<file path="src/rtl/tcnt_timer_pkg.sv">
// Shared types for the delay timer: request unit encoding, FSM states, unit-length helper.
// Combinational helpers only; no state and no flow control.
// Imported by the prescaler and the timer top.
package tcnt_timer_pkg;

    localparam int CNT_W = 32;

    typedef enum logic [1:0] {
        UNIT_CYCLE = 2'd0,
        UNIT_US    = 2'd1,
        UNIT_MS    = 2'd2,
        UNIT_RSVD  = 2'd3
    } unit_e;

    typedef enum logic [1:0] {
        ST_IDLE  = 2'd0,
        ST_COUNT = 2'd1,
        ST_DONE  = 2'd2,
        ST_ABORT = 2'd3
    } state_e;

    // Prescaler reload value (unit length minus one). The ms length can reach
    // 4e9, so it is formed in 64 bits before narrowing.
    function automatic logic [CNT_W-1:0] unit_period_m1(input unit_e unit,
                                                        input int unsigned cycles_per_us);
        logic [63:0]      ms_cyc;
        logic [CNT_W-1:0] result;
        ms_cyc = 64'(cycles_per_us) * 64'd1000;
        result = '0;
        case (unit)
            UNIT_CYCLE: result = '0;
            UNIT_US:    result = CNT_W'(cycles_per_us - 32'd1);
            UNIT_MS:    result = CNT_W'(ms_cyc - 64'd1);
            default:    result = '0;
        endcase
        return result;
    endfunction

endpackage

</file>
<file path="src/rtl/tcnt_prescaler.sv">
// Reloadable down-counter producing one tick every (load_val+1) enabled cycles.
// Latency: first tick load_val+1 enabled cycles after load; tick is combinational from state.
// Backpressure: none; clear has priority over load, load over counting.
module tcnt_prescaler
    import tcnt_timer_pkg::*;
#(
    parameter int unsigned WIDTH = CNT_W
) (
    input  logic             clk,
    input  logic             rst_n,
    input  logic             clear,
    input  logic             load,
    input  logic [WIDTH-1:0] load_val,
    input  logic             en,
    output logic             tick
);

    logic [WIDTH-1:0] reload_q, reload_d;
    logic [WIDTH-1:0] cnt_q, cnt_d;

    assign tick = en && (cnt_q == '0);

    always_comb begin
        reload_d = reload_q;
        cnt_d    = cnt_q;
        if (clear) begin
            reload_d = '0;
            cnt_d    = '0;
        end else if (load) begin
            reload_d = load_val;
            cnt_d    = load_val;
        end else if (en) begin
            if (cnt_q == '0) begin
                cnt_d = reload_q;
            end else begin
                cnt_d = cnt_q - WIDTH'(1);
            end
        end
    end

    always_ff @(posedge clk or negedge rst_n) begin
        if (!rst_n) begin
            reload_q <= '0;
            cnt_q    <= '0;
        end else begin
            reload_q <= reload_d;
            cnt_q    <= cnt_d;
        end
    end

endmodule

</file>
<file path="src/rtl/tcnt_delay_timer.sv">
// Delay timer: waits req_count cycles/us/ms after acceptance, then pulses done (or aborted).
// Latency: done pulse max(req_count*U,1) cycles after the accepting edge; reserved unit aborts next cycle.
// Backpressure: req_ready only in IDLE, so consecutive requests are separated by an IDLE cycle.
module tcnt_delay_timer
    import tcnt_timer_pkg::*;
#(
    parameter int unsigned CYCLES_PER_US = 1000,
    parameter int unsigned TS_W          = 64
) (
    input  logic            clk,
    input  logic            rst_n,
    input  logic            req_valid,
    output logic            req_ready,
    input  logic [1:0]      req_unit,
    input  logic [31:0]     req_count,
    input  logic            cancel,
    output logic            busy,
    output logic            done,
    output logic            aborted,
    output logic [TS_W-1:0] timestamp,
    output logic [TS_W-1:0] done_stamp
);

    state_e           state_q, state_d;
    logic [CNT_W-1:0] unit_cnt_q, unit_cnt_d;
    logic [TS_W-1:0]  timestamp_q, timestamp_d;
    logic [TS_W-1:0]  done_stamp_q, done_stamp_d;

    logic             presc_clear;
    logic             presc_load;
    logic [CNT_W-1:0] presc_load_val;
    logic             presc_en;
    logic             presc_tick;
    unit_e            req_unit_e;

    assign req_unit_e = unit_e'(req_unit);

    tcnt_prescaler #(
        .WIDTH (CNT_W)
    ) u_prescaler (
        .clk      (clk),
        .rst_n    (rst_n),
        .clear    (presc_clear),
        .load     (presc_load),
        .load_val (presc_load_val),
        .en       (presc_en),
        .tick     (presc_tick)
    );

    assign timestamp_d = timestamp_q + TS_W'(1);

    always_comb begin
        state_d        = state_q;
        unit_cnt_d     = unit_cnt_q;
        done_stamp_d   = done_stamp_q;
        presc_clear    = 1'b0;
        presc_load     = 1'b0;
        presc_load_val = '0;
        presc_en       = 1'b0;

        case (state_q)
            ST_IDLE: begin
                if (req_valid) begin
                    if (req_unit_e == UNIT_RSVD) begin
                        state_d = ST_ABORT;
                    end else begin
                        state_d    = ST_COUNT;
                        presc_load = 1'b1;
                        // A zero count still takes one cycle: run a single one-cycle unit.
                        if (req_count == 32'd0) begin
                            unit_cnt_d     = CNT_W'(1);
                            presc_load_val = '0;
                        end else begin
                            unit_cnt_d     = req_count;
                            presc_load_val = unit_period_m1(req_unit_e, CYCLES_PER_US);
                        end
                    end
                end
            end

            ST_COUNT: begin
                presc_en = 1'b1;
                // Cancel takes precedence even on the terminal-count edge.
                if (cancel) begin
                    state_d     = ST_ABORT;
                    unit_cnt_d  = '0;
                    presc_clear = 1'b1;
                end else if (presc_tick) begin
                    if (unit_cnt_q == CNT_W'(1)) begin
                        state_d      = ST_DONE;
                        unit_cnt_d   = '0;
                        presc_clear  = 1'b1;
                        done_stamp_d = timestamp_q;
                    end else begin
                        unit_cnt_d = unit_cnt_q - CNT_W'(1);
                    end
                end
            end

            ST_DONE:  state_d = ST_IDLE;
            ST_ABORT: state_d = ST_IDLE;
            default:  state_d = ST_IDLE;
        endcase
    end

    always_ff @(posedge clk or negedge rst_n) begin
        if (!rst_n) begin
            state_q      <= ST_IDLE;
            unit_cnt_q   <= '0;
            timestamp_q  <= '0;
            done_stamp_q <= '0;
        end else begin
            state_q      <= state_d;
            unit_cnt_q   <= unit_cnt_d;
            timestamp_q  <= timestamp_d;
            done_stamp_q <= done_stamp_d;
        end
    end

    assign req_ready  = (state_q == ST_IDLE);
    assign busy       = (state_q == ST_COUNT);
    assign done       = (state_q == ST_DONE);
    assign aborted    = (state_q == ST_ABORT);
    assign timestamp  = timestamp_q;
    assign done_stamp = done_stamp_q;

endmodule
</file>
<file path="config.mk">
export PLATFORM = asap7
export DESIGN_NAME = tcnt_delay_timer
export DESIGN_NICKNAME = d
export VERILOG_FILES = /design/src/rtl/tcnt_timer_pkg.sv /design/src/rtl/tcnt_prescaler.sv /design/src/rtl/tcnt_delay_timer.sv
export SDC_FILE = /design/constraint.sdc
export NUM_CORES = 1
export LEC_CHECK = 0
export BUFFER_PORTS_ARGS = -buffer_cell BUFx2_ASAP7_75t_R
export CORE_ASPECT_RATIO = 1.1
export CORE_MARGIN = 1.5
export CORE_UTILIZATION = 55
export CORNER = BC
export CTS_CLUSTER_SIZE = 25
export DETAILED_ROUTE_END_ITERATION = 10
export HOLD_SLACK_MARGIN = 2.0
export PLACE_DENSITY = 0.74
export SYNTH_ARGS = -nofsm -noshare
export SYNTH_HDL_FRONTEND = slang
export SYNTH_SLANG_ARGS = --single-unit
</file>
<file path="constraint.sdc">
# times in ps, capacitances in fF
create_clock -name clk -period 570 [get_ports clk]
set_input_delay 28.5 -clock clk [delete_from_list [all_inputs] [get_ports clk]]
set_output_delay 28.5 -clock clk [all_outputs]
set_load 2 [all_outputs]
</file>
==> summary.md, run 1 <==
| Metric | Value |
|---|---|
| Status | `completed` |
| DRT M2 WL | `1.175 mm` |
| Drt initial violations | `292` |
| Initial Utilization | `0.5588` |
| PortBufs | `169` |
| Fin Hold WS | `0.6144 ps` |
| CTS sink cnt | `197` |
| First-pass iteration count of the detailed router | `4` |
| H-tree depth | `4` |
| First-pass GRT wire length | `5.053 mm` |
| Worst Setup End Kind | `flip-flop` |
| Hold WC Path Type | `input pin to asynchronous set/reset pin` |
| Layout cell share with drive strength beyond 1 | `0.3256` |
| Adder-cell share of the synthesized area | `0` |
| Post CTS Setup Buffer Count | `0` |
| Largest net degree at the start of global routing | `90` |
| Worst relative slew slack | `0.2658` |
| Routability congestion estimate | `0.5377` |
| Ys async rst share | `1.000` |
| Clock transition at the registers of the reported paths | `16 ps` |
| Vias/cell | `7.081` |
| Site row count | `64` |
| Cts bufs inserted | `17` |
| Setup Viol. Count Final | `0` |
| Cell leakage power | `95.07 nW` |
| DRT antenna net count | `0` |
| Via count | `11340` |
| Post-synthesis xor/xnor area fraction | `0.05592` |
| Top FF cell, synth | `DFFASRHQNx1` |
| Wire per inst | `1.995 µm` |
| Total power | `1.560 mW` |
| CTS tree | `built` |
| Syn_area_per_cell | `0.1464 µm²` |
| M3 wire length | `1.639 mm` |
| Post-Syn Instances | `1047` |
| Pwr dens | `8414 nW/µm²` |
| Die H | `20.51 µm` |
| Crit Path Max Fanout | `89` |
| Final nets | `1500` |
| Area Overhead vs Synth | `20.91%` |
| Die W | `18.92 µm` |
| RSZ-0062 raised after global routing | `false` |
| All-layer global routing usage | `0.09724` |
| Final Hold Vio Count | `0` |
| Non-filler cells, final | `1602` |
| Max-cap violations | `0` |
| Post-synthesis simple-gate area fraction | `0.1900` |
| # DRC | `0` |
| Final wirelength | `3.196 mm` |
| Setup tns final | `0 ps` |
| Worst-case reg-to-reg path depth | `9` |
| Yosys warnings | `1` |
| Worst Tran Pin Value | `235.0 ps` |
| Worst Skew | `5.489 ps` |
| Largest family of logic cells by synthesized area | `compound AO/OA/AOI/OAI gates` |
| Die area | `388.0 µm²` |
| Total gr overflow | `0` |
| Maximum clock path buffer count | `2` |
| Worst-Skew Late Latency | `65 ps` |
| Clock root cell | `BUFx4` |
| Post-synthesis compound-gate area fraction | `0.1908` |
| Placed Instances | `1496` |
| Final Critical Period | `367.0 ps` |
| Peak VDD IR | `2.873 mV` |
| Hpwl dp | `2.269 mm` |
| Max-slew violations | `0` |
| Final period util | `0.6439` |
| Worst EP arrival | `415 ps` |
| Post-synthesis sequential area ratio | `0.4871` |
| Highest clock rate | `2725 MHz` |
| Number of global-route vias before repair | `10130` |
| Synth cell types | `34` |
| N_diodes | `0` |
| Core area | `274.3 µm²` |
| Required @ worst endpoint | `618 ps` |
| CP startpoint kind | `flip-flop` |
| Cts repair resizes | `0` |
| M4 WL post-DR | `295 µm` |
| # IOs | `170` |
| Worst setup path class | `flip-flop to flip-flop` |
| Mapped Area | `153.3 µm²` |
| Synth Register Bits | `197` |
-- cell type report --
type,count,area (µm²)
multi-input combinational,627,67.07
clock buffer,22,4.316
clock inverter,9,0.9914
tie,197,8.617
timing repair buffer,251,18.49
inverter,171,7.480
fill,1458,88.97
sequential,197,74.68
tap,128,3.732
-- synthesized netlist by cell type, types with 15 or more instances --
| cell | count | area share |
|---|---|---|
| AND4x1 | 29 | 0.019 |
| OR4x1 | 25 | 0.017 |
| AND2x2 | 45 | 0.026 |
| AOI21x1 | 31 | 0.024 |
| AO32x1 | 16 | 0.012 |
| OAI21x1 | 30 | 0.023 |
| DFFASRHQNx1 | 197 | 0.49 |
| AND3x1 | 32 | 0.018 |
| OR3x1 | 29 | 0.017 |
| INVx1 | 171 | 0.049 |
| AND5x1 | 15 | 0.011 |
| AO21x1 | 56 | 0.032 |
| NAND2x1 | 76 | 0.043 |
| NOR2x1 | 23 | 0.013 |
| XNOR2x2 | 46 | 0.048 |
| AO221x1 | 15 | 0.014 |
| OA21x2 | 86 | 0.057 |
| BUFx2 | 33 | 0.016 |
-- power breakdown --
| part | leakage [nW] | total, mW | internal [mW] | switching, mW |
|---|---|---|---|---|
| Clock | 4.67 | 0.415 | 0.221 | 0.194 |
| Combinational | 70.1 | 0.609 | 0.298 | 0.311 |
| Sequential | 20.3 | 0.536 | 0.441 | 0.0945 |
-- sequential cells by signal, indices dropped and copies added, names as in the netlist --
name                  flops
unit_cnt_q               32
done_stamp               64
state_q                   2
u_prescaler.reload_q      3
timestamp                64
u_prescaler.cnt_q        32
-- worst paths after layout --
| path | startpoint | to | slack, ps |
|---|---|---|---|
| setup / recovery | state_q[0] | done_stamp[10] | 203 |
| hold / removal | rst_n | done_stamp[3] | 0.6 |
| setup reg to reg | state_q[0] | done_stamp[10] | 203 |
| hold reg to reg | unit_cnt_q[23] | unit_cnt_q[23] | 39 |
| max in group asynchronous | rst_n | unit_cnt_q[27] | 440 |
| min in group clk | req_unit[1] | u_prescaler.reload_q[8] | 4 |
-- worst max-delay path: stages, from the launching register on --
cell and delay [ps]:
DFFASRHQNx1 58, INVx1 20, NAND2x1 11, BUFx3 39, NOR2x1 13, BUFx3 31
AND3x4 42, BUFx3 51, NAND2x1 12, OA21x2 17
-- cells by family (layout without fill, tap and decap cells) --
family | Yosys count | count (layout)
buf+inv | 222 | 453
simple gates | 308 | 308
other cells | 1 | 197
flops | 197 | 197
compound gates | 266 | 266
xor+xnor | 53 | 53
-- metrics by stage --
step	area, µm²	util	setup WS (ps)
floorplan	161.9	-	311.5
CTS	184.9	0.6738	218.2
detailed placement	174.6	0.6364	223.9
global route	185.4	0.6757	197.8
global placement	174.6	0.6364	225.3
finish	185.4	0.6757	203.0
-- layer usage --
layer | GRT usage | share of wire | up-vias
M1 | - | - | 4175
M2 | 0.2273 | 0.37 | 6331
M3 | 0.2034 | 0.51 | 740
M4 | 0.02417 | 0.092 | 98
M5 | 0.01888 | 0.027 | 0
M6 | 0 | 0 | 0
M7 | 0 | 0 | -
-- what timing repair did --
action,in CTS,in global routing
hold buffers,68,7
hold endpoints to repair,77,9
endpoints found under the setup margin,0,0
-- layout by cell type, fill, tap and decap left out, types with 14 or more instances in the layout --
master       Yosys  final
AND2x2          45     45
NOR2x1          23     23
DFFASRHQNx1    197    197
BUFx10           0     16
AO22x1          14     14
TIEHIx1          1    197
AO32x1          16     16
AO21x1          56     56
AND5x1          15     15
AND4x1          29     29
AO221x1         15     15
AOI21x1         31     31
INVx1          171    171
XNOR2x2         46     46
AND3x1          32     31
OR2x2           14     14
OA21x2          86     86
OAI21x1         30     30
NAND2x1         76     76
OR3x1           29     29
BUFx2           33    244
OR4x1           25     25
Note: power is estimated with default switching activity, not from simulation.
==> inputs of run 2 (changes only) <==
--- a/config.mk
+++ b/config.mk
@@ -8,12 +8,12 @@
 export BUFFER_PORTS_ARGS = -buffer_cell BUFx2_ASAP7_75t_R
 export CORE_ASPECT_RATIO = 1.1
 export CORE_MARGIN = 1.5
-export CORE_UTILIZATION = 55
+export CORE_UTILIZATION = 53
 export CORNER = BC
 export CTS_CLUSTER_SIZE = 25
 export DETAILED_ROUTE_END_ITERATION = 10
 export HOLD_SLACK_MARGIN = 2.0
-export PLACE_DENSITY = 0.74
+export PLACE_DENSITY = 0.75
 export SYNTH_ARGS = -nofsm -noshare
 export SYNTH_HDL_FRONTEND = slang
 export SYNTH_SLANG_ARGS = --single-unit
==> constraint.sdc (replaced) <==
# times in ps, capacitances in fF
create_clock -name clk -period 310 [get_ports clk]
set_input_delay 15.5 -clock clk [delete_from_list [all_inputs] [get_ports clk]]
set_output_delay 15.5 -clock clk [all_outputs]
set_load 2 [all_outputs]
==> run 2 against run 1 <==
Combinational power is 99% higher; setup slack got worse by 180 ps; flip-flop and latch count stayed put; clock skew shrank 0.51 ps; hold slack improved by 2.5 ps; clock power grew 87%; routed wire length increased by 2.6%; highest routed layer unchanged.
==> summary.md, run 2 (same netlist as run 1, synthesis figures left out) <==
| Metric | Value |
|---|---|
| CTS tree | `built` |
| Largest net degree at the start of global routing | `73 (-19%)` |
| Max-cap violations | `0 (unchanged)` |
| Maximum clock path buffer count | `2 (unchanged)` |
| Worst-Skew Late Latency | `65 ps (about the same)` |
| # IOs | `170 (unchanged)` |
| Final wirelength | `3.280 mm (+2.6%)` |
| Site row count | `65 (+1.6%)` |
| Post CTS Setup Buffer Count | `0 (unchanged)` |
| Die H | `20.84 µm (+1.6%)` |
| Final Core Density | `0.6692 (-0.006523)` |
| Hpwl dp | `2.362 mm (+4.1%)` |
| FF-to-FF End | `done_stamp[27]` |
| Hold WC Path Type | `input pin to asynchronous set/reset pin` |
| Crit Path Max Fanout | `27 (-70%)` |
| DRT antenna net count | `0 (unchanged)` |
| Via count | `11540 (+1.7%)` |
| Setup Viol. Count Final | `0 (unchanged)` |
| Number of global-route vias before repair | `10520 (+3.9%)` |
| Layout cell share with drive strength beyond 1 | `0.3499 (+0.02426)` |
| Total power | `2.967 mW (+90%)` |
| Cell leakage power | `99.02 nW (+4.2%)` |
| Final period util | `0.9137 (+0.2699)` |
| Worst relative slew slack | `0.5742 (+0.3084)` |
| First-pass GRT wire length | `5.250 mm (+3.9%)` |
| Clock root cell | `BUFx4` |
| Status | `completed` |
| Reg2reg start | `unit_cnt_q[25]` |
| Drt initial violations | `323 (+11%)` |
| Kind of cell adding the most delay to the critical path | `simple AND/OR/NAND/NOR gates` |
| Setup tns final | `0 ps (unchanged)` |
| Core area | `284.3 µm² (+3.6%)` |
| CTS sink cnt | `197 (unchanged)` |
| Worst-case reg-to-reg path depth | `6 (-3)` |
| Final Critical Period | `283.3 ps (-83.73 ps)` |
| Wire per inst | `1.977 µm (-0.90%)` |
| CP startpoint kind | `flip-flop` |
| Worst EP arrival | `333 ps (-82 ps)` |
| Worst Setup End Kind | `flip-flop` |
| Max stage delay on crit path | `53 ps (-6 ps)` |
| Die area | `400.4 µm² (+3.2%)` |
| Highest clock rate | `3530 MHz (+30%)` |
| Area Overhead vs Synth | `24.10%` |
| Die W | `19.22 µm (+1.6%)` |
| Final worst slack | `26.74 ps (-176.3 ps)` |
| First-pass iteration count of the detailed router | `4 (unchanged)` |
| CP most frequent cell | `AND5x1` |
| Crit-path slowest cell | `DFFASRHQNx1` |
| Max-slew violations | `0 (unchanged)` |
| R2R Setup Slk | `27 ps (-176 ps)` |
| Cts bufs inserted | `17 (unchanged)` |
| Peak VDD IR | `6.158 mV (+110%)` |
| H-tree depth | `4 (unchanged)` |
| Worst Tran Pin Value | `136.3 ps (-98.70 ps)` |
| Fillcell total | `1494 (+2.5%)` |
| # DRC | `0 (unchanged)` |
| Most frequent cells in the layout | `BUFx2 (288), DFFASRHQNx1 (197), TIEHIx1 (197)` |
| Final nets | `1554 (+3.6%)` |
| Crit path buffers/inverters | `1 (-3)` |
| Commonest non-fill, non-tap cell in the layout | `BUFx2` |
| All-layer global routing usage | `0.09846 (+0.001215)` |
| Worst setup path class | `flip-flop to flip-flop` |
| Final Hold Vio Count | `0 (unchanged)` |
| Initial Utilization | `0.5392 (-0.01960)` |
| Crit path depth | `6 (-3)` |
| N_diodes | `0 (unchanged)` |
| Pwr dens | `15590 nW/µm² (+85%)` |
| RSZ-0062 raised after global routing | `false` |
| PortBufs | `169 (unchanged)` |
| Worst Skew | `4.977 ps (-0.5118 ps)` |
| Routability congestion estimate | `0.5564 (+3.5%)` |
| Vias/cell | `6.955 (-1.8%)` |
| Total gr overflow | `0 (unchanged)` |
| Required @ worst endpoint | `360 ps (-259 ps)` |
| Cells along the critical path | `AND4x1 -> AND5x1 -> AND5x1 -> AND3x4 -> BUFx6f -> OA21x2` |
| Worst slack, placed | `37.70 ps (-186.2 ps)` |
| Clock transition at the registers of the reported paths | `16 ps (about the same)` |
## run 2: per-layer routing
metal  part of all wire  GRT usage  vias to the layer above  wire length (µm)
M1                    -          -                     4285                 -
M2                 0.35     0.2285                     6348              1164
M5                0.023    0.01880                        0                77
M7                    0          0                        -                 0
M6                    0          0                        0                 0
M3                 0.51     0.2041                      798              1659
M4                 0.11    0.02906                      108               377
## run 2: worst reg2reg max path, delay by kind of cell (launching register included)
family,cells,stage delay (ps)
AO/OA/AOI/OAI,1,32
buffers and inverters,1,35
flip-flops,1,53
AND/OR/NAND/NOR,4,148
## run 2: layout make-up
| cell class | instances | area (µm²) | area share |
|---|---|---|---|
| Tie cell | 197 | 8.617 | 0.04529 |
| Inverter | 171 | 7.480 | 0.03931 |
| Sequential cell | 197 | 74.68 | 0.3925 |
| Clock buffer | 24 | 4.461 | 0.02345 |
| Multi-Input combinational cell | 627 | 67.07 | 0.3525 |
| Tap cell | 130 | 3.791 | 0.01992 |
| Clock inverter | 8 | 1.152 | 0.006054 |
| Timing Repair Buffer | 305 | 23.01 | 0.1209 |
## run 2: stage by stage
| step | hold WS [ps] | instances | instance area, µm² |
|---|---|---|---|
| floorplan | -1.404 | 1243 | 161.9 |
| global placement | 27.08 | 1510 | 176.1 |
| detailed placement | 27.14 | 1510 | 176.1 |
| CTS | 2.155 | 1658 | 190.2 |
| global route | 2.373 | 1659 | 190.3 |
| finish | 3.096 | 1659 | 190.3 |
## run 2: what timing repair did
item                                   4_1_cts  5_1_grt
resized for setup                            0        0
hold buffers                               116        1
endpoints found under the hold margin       82        1
## run 2: power by group
group / internal [mW] / switching, mW
Combinational: 0.607 / 0.601
Sequential: 0.812 / 0.171
Clock: 0.413 / 0.363
Total: 1.83 / 1.13
## run 2: worst max path at each step
stage	startpoint	end	slack, ps
3_5_place_dp	unit_cnt_q[25]	done_stamp[38]	38
2_1_floorplan	timestamp[0]	timestamp[42]	52
5_1_grt	u_prescaler.cnt_q[16]	unit_cnt_q[10]	22
3_3_place_gp	unit_cnt_q[25]	done_stamp[42]	41
4_1_cts	u_prescaler.cnt_q[3]	unit_cnt_q[10]	31
6_report	unit_cnt_q[25]	done_stamp[27]	27
==> inputs of run 3 (changes only) <==
--- a/config.mk
+++ b/config.mk
@@ -14,6 +14,7 @@
 export DETAILED_ROUTE_END_ITERATION = 10
 export HOLD_SLACK_MARGIN = 2.0
 export PLACE_DENSITY = 0.75
+export RECOVER_POWER = 50
 export SYNTH_ARGS = -nofsm -noshare
 export SYNTH_HDL_FRONTEND = slang
 export SYNTH_SLANG_ARGS = --single-unit
==> run 3 against run 2 <==
Setup slack got worse by 3.4 ps; sequential power about the same; die area unchanged; clock skew decreased by 0.22 ps; first-iteration DRC count increased by 3.7%; critical path type unchanged; largest power group unchanged.
==> summary.md, run 3 (same netlist as run 1, synthesis figures left out) <==
| Metric | Value |
|---|---|
| Required @ worst endpoint | `369 ps (+9 ps)` |
| RSZ-0062 raised after global routing | `false` |
| Clock Power Share | `0.262 (about the same)` |
| Post-CTS Hold Buffers | `116 (unchanged)` |
| Hold WC Path Type | `input pin to flip-flop` |
| Total power | `2.967 mW (about the same)` |
| Crit Path Max Fanout | `34 (+26%)` |
| Number of global-route vias before repair | `10520 (unchanged)` |
| Placed inst area | `176.1 µm² (unchanged)` |
| Status | `completed` |
| Worst Tran Pin Value | `249.6 ps (+113.4 ps)` |
| # IOs | `170 (unchanged)` |
| Setup Viol. Count Final | `0 (unchanged)` |
| Total gr overflow | `0 (unchanged)` |
| Final period util | `0.9248 (+0.01109)` |
| Sw Share | `0.3826 (about the same)` |
| Internal | `1.831 mW (about the same)` |
| Cell leakage power | `98.89 nW (-0.13%)` |
| First-pass GRT wire length | `5.250 mm (unchanged)` |
| Site row count | `65 (unchanged)` |
| M3 wire length | `1.668 mm (+0.54%)` |
| Final Hold Vio Count | `0 (unchanged)` |
| Setup tns final | `0 ps (unchanged)` |
| Post CTS Setup Buffer Count | `0 (unchanged)` |
| Worst relative slew slack | `0.2200 (-0.3542)` |
| Drt initial violations | `335 (+3.7%)` |
| N_diodes | `0 (unchanged)` |
| Worst-Skew Late Latency | `65 ps (about the same)` |
| Initial Utilization | `0.5392 (unchanged)` |
| Design area | `190.2 µm² (about the same)` |
| Cts repair resizes | `0 (unchanged)` |
| DRT M2 WL | `1.155 mm (-0.77%)` |
| Max-slew violations | `0 (unchanged)` |
| Worst Skew | `4.758 ps (-0.2192 ps)` |
| Final worst slack | `23.30 ps (-3.438 ps)` |
| H-tree depth | `4 (unchanged)` |
| Final Critical Period | `286.7 ps (+3.438 ps)` |
| Die H | `20.84 µm (unchanged)` |
| PortBufs | `169 (unchanged)` |
| Die W | `19.22 µm (unchanged)` |
| Clock root cell | `BUFx4` |
| Most frequent cells in the layout | `BUFx2 (291), DFFASRHQNx1 (197), TIEHIx1 (197)` |
| M4 WL post-DR | `384 µm (+1.9%)` |
| All-layer global routing usage | `0.09846 (unchanged)` |
| Die area | `400.4 µm² (unchanged)` |
| Via count | `11590 (+0.46%)` |
| DRT antenna net count | `0 (unchanged)` |
| First-pass iteration count of the detailed router | `4 (unchanged)` |
| CTS sink cnt | `197 (unchanged)` |
| Max-cap violations | `0 (unchanged)` |
| Layout cell share with drive strength beyond 1 | `0.3499 (unchanged)` |
| Switching Power | `1.135 mW (about the same)` |
| Clock transition at the registers of the reported paths | `15 ps (about the same)` |
| Worst slack, placed | `37.70 ps (unchanged)` |
| Routability congestion estimate | `0.5564 (unchanged)` |
| # DRC | `0 (unchanged)` |
| Worst setup path class | `flip-flop to flip-flop` |
| Pwr dens | `15600 nW/µm² (about the same)` |
| CP startpoint kind | `flip-flop` |
| Commonest non-fill, non-tap cell in the layout | `BUFx2` |
| Cts bufs inserted | `17 (unchanged)` |
| Maximum clock path buffer count | `2 (unchanged)` |
| Peak VDD IR | `6.172 mV (+0.23%)` |
| Worst Setup End Kind | `flip-flop` |
| Core area | `284.3 µm² (unchanged)` |
| Worst EP arrival | `345 ps (+12 ps)` |
| Largest net degree at the start of global routing | `73 (unchanged)` |
| Wire per inst | `1.980 µm (+0.15%)` |
| Highest clock rate | `3488 MHz (-1.2%)` |
| Final nets | `1554 (unchanged)` |
| Final wirelength | `3.285 mm (+0.15%)` |
| Reg power frac | `0.331 (about the same)` |
| Area Overhead vs Synth | `24.03% (about the same)` |
| Logic pwr share | `0.407 (about the same)` |
| Vias/cell | `6.987 (+0.46%)` |
| Hpwl dp | `2.362 mm (unchanged)` |
| CTS tree | `built` |
==> run 3: cell count changes in the layout (fill, tap and decap cells not counted) <==
cell,before,now
BUFx6f,8,7
BUFx3,11,9
BUFx2,288,291
==> run 3: worst paths after layout <==
check,depth (start not counted),to,start,slack (ps)
min,5,u_prescaler.reload_q[18],req_unit[1],5
max,9,unit_cnt_q[18],u_prescaler.cnt_q[3],23
max reg2reg,9,unit_cnt_q[18],u_prescaler.cnt_q[3],23
max in group asynchronous,5,timestamp[38],rst_n,205
min in group asynchronous,5,done_stamp[2],rst_n,18
min reg2reg,1,u_prescaler.reload_q[18],u_prescaler.reload_q[18],38
==> run 3: stage by stage <==
| step | utilization | hold WS (ps) | cells |
|---|---|---|---|
| after floorplan | - | -1.404 | 1243 |
| after CTS | 0.6689 | 2.155 | 1658 |
| after global routing | 0.6688 | 4.174 | 1659 |
| after global placement | 0.6194 | 27.08 | 1510 |
| after detailed placement | 0.6194 | 27.14 | 1510 |
| final | 0.6688 | 4.775 | 1659 |
==> run 3: layer usage <==
| metal | part of all wire | vias to the layer above | GRT usage |
|---|---|---|---|
| M5 | 0.024 | 0 | 0.01880 |
| M4 | 0.12 | 116 | 0.02906 |
| M6 | 0 | 0 | 0 |
| M7 | 0 | - | 0 |
| M1 | - | 4285 | - |
| M3 | 0.51 | 800 | 0.2041 |
| M2 | 0.35 | 6391 | 0.2285 |
==> run 3: power by group through the flow <==
stage	combinational, mW	sequential [mW]	clock [mW]
2_1_floorplan	0.989	0.963	0
3_3_place_gp	1.07	0.993	0
3_5_place_dp	1.09	0.994	0
4_1_cts	1.19	0.980	0.783
5_1_grt	1.25	0.992	0.809
6_report	1.21	0.983	0.777
==> run 3: final cells by class <==
cell class,instances,area [µm²]
fill,1497,94.16
sequential,197,74.68
multi-input combinational,627,67.07
timing repair buffer,305,22.91
tie,197,8.617
inverter,171,7.480
clock buffer,24,4.461
tap,130,3.791
clock inverter,8,1.152
==> run 3: worst max-delay path, stage by stage (launching register included) <==
cell	delay, ps
DFFASRHQNx1	53
AND5x2	40
AND3x1	25
BUFx3	22
AND4x1	32
OA21x2	23
BUFx6f	21
OA21x2	24
OAI22x1	8
BUFx2	15
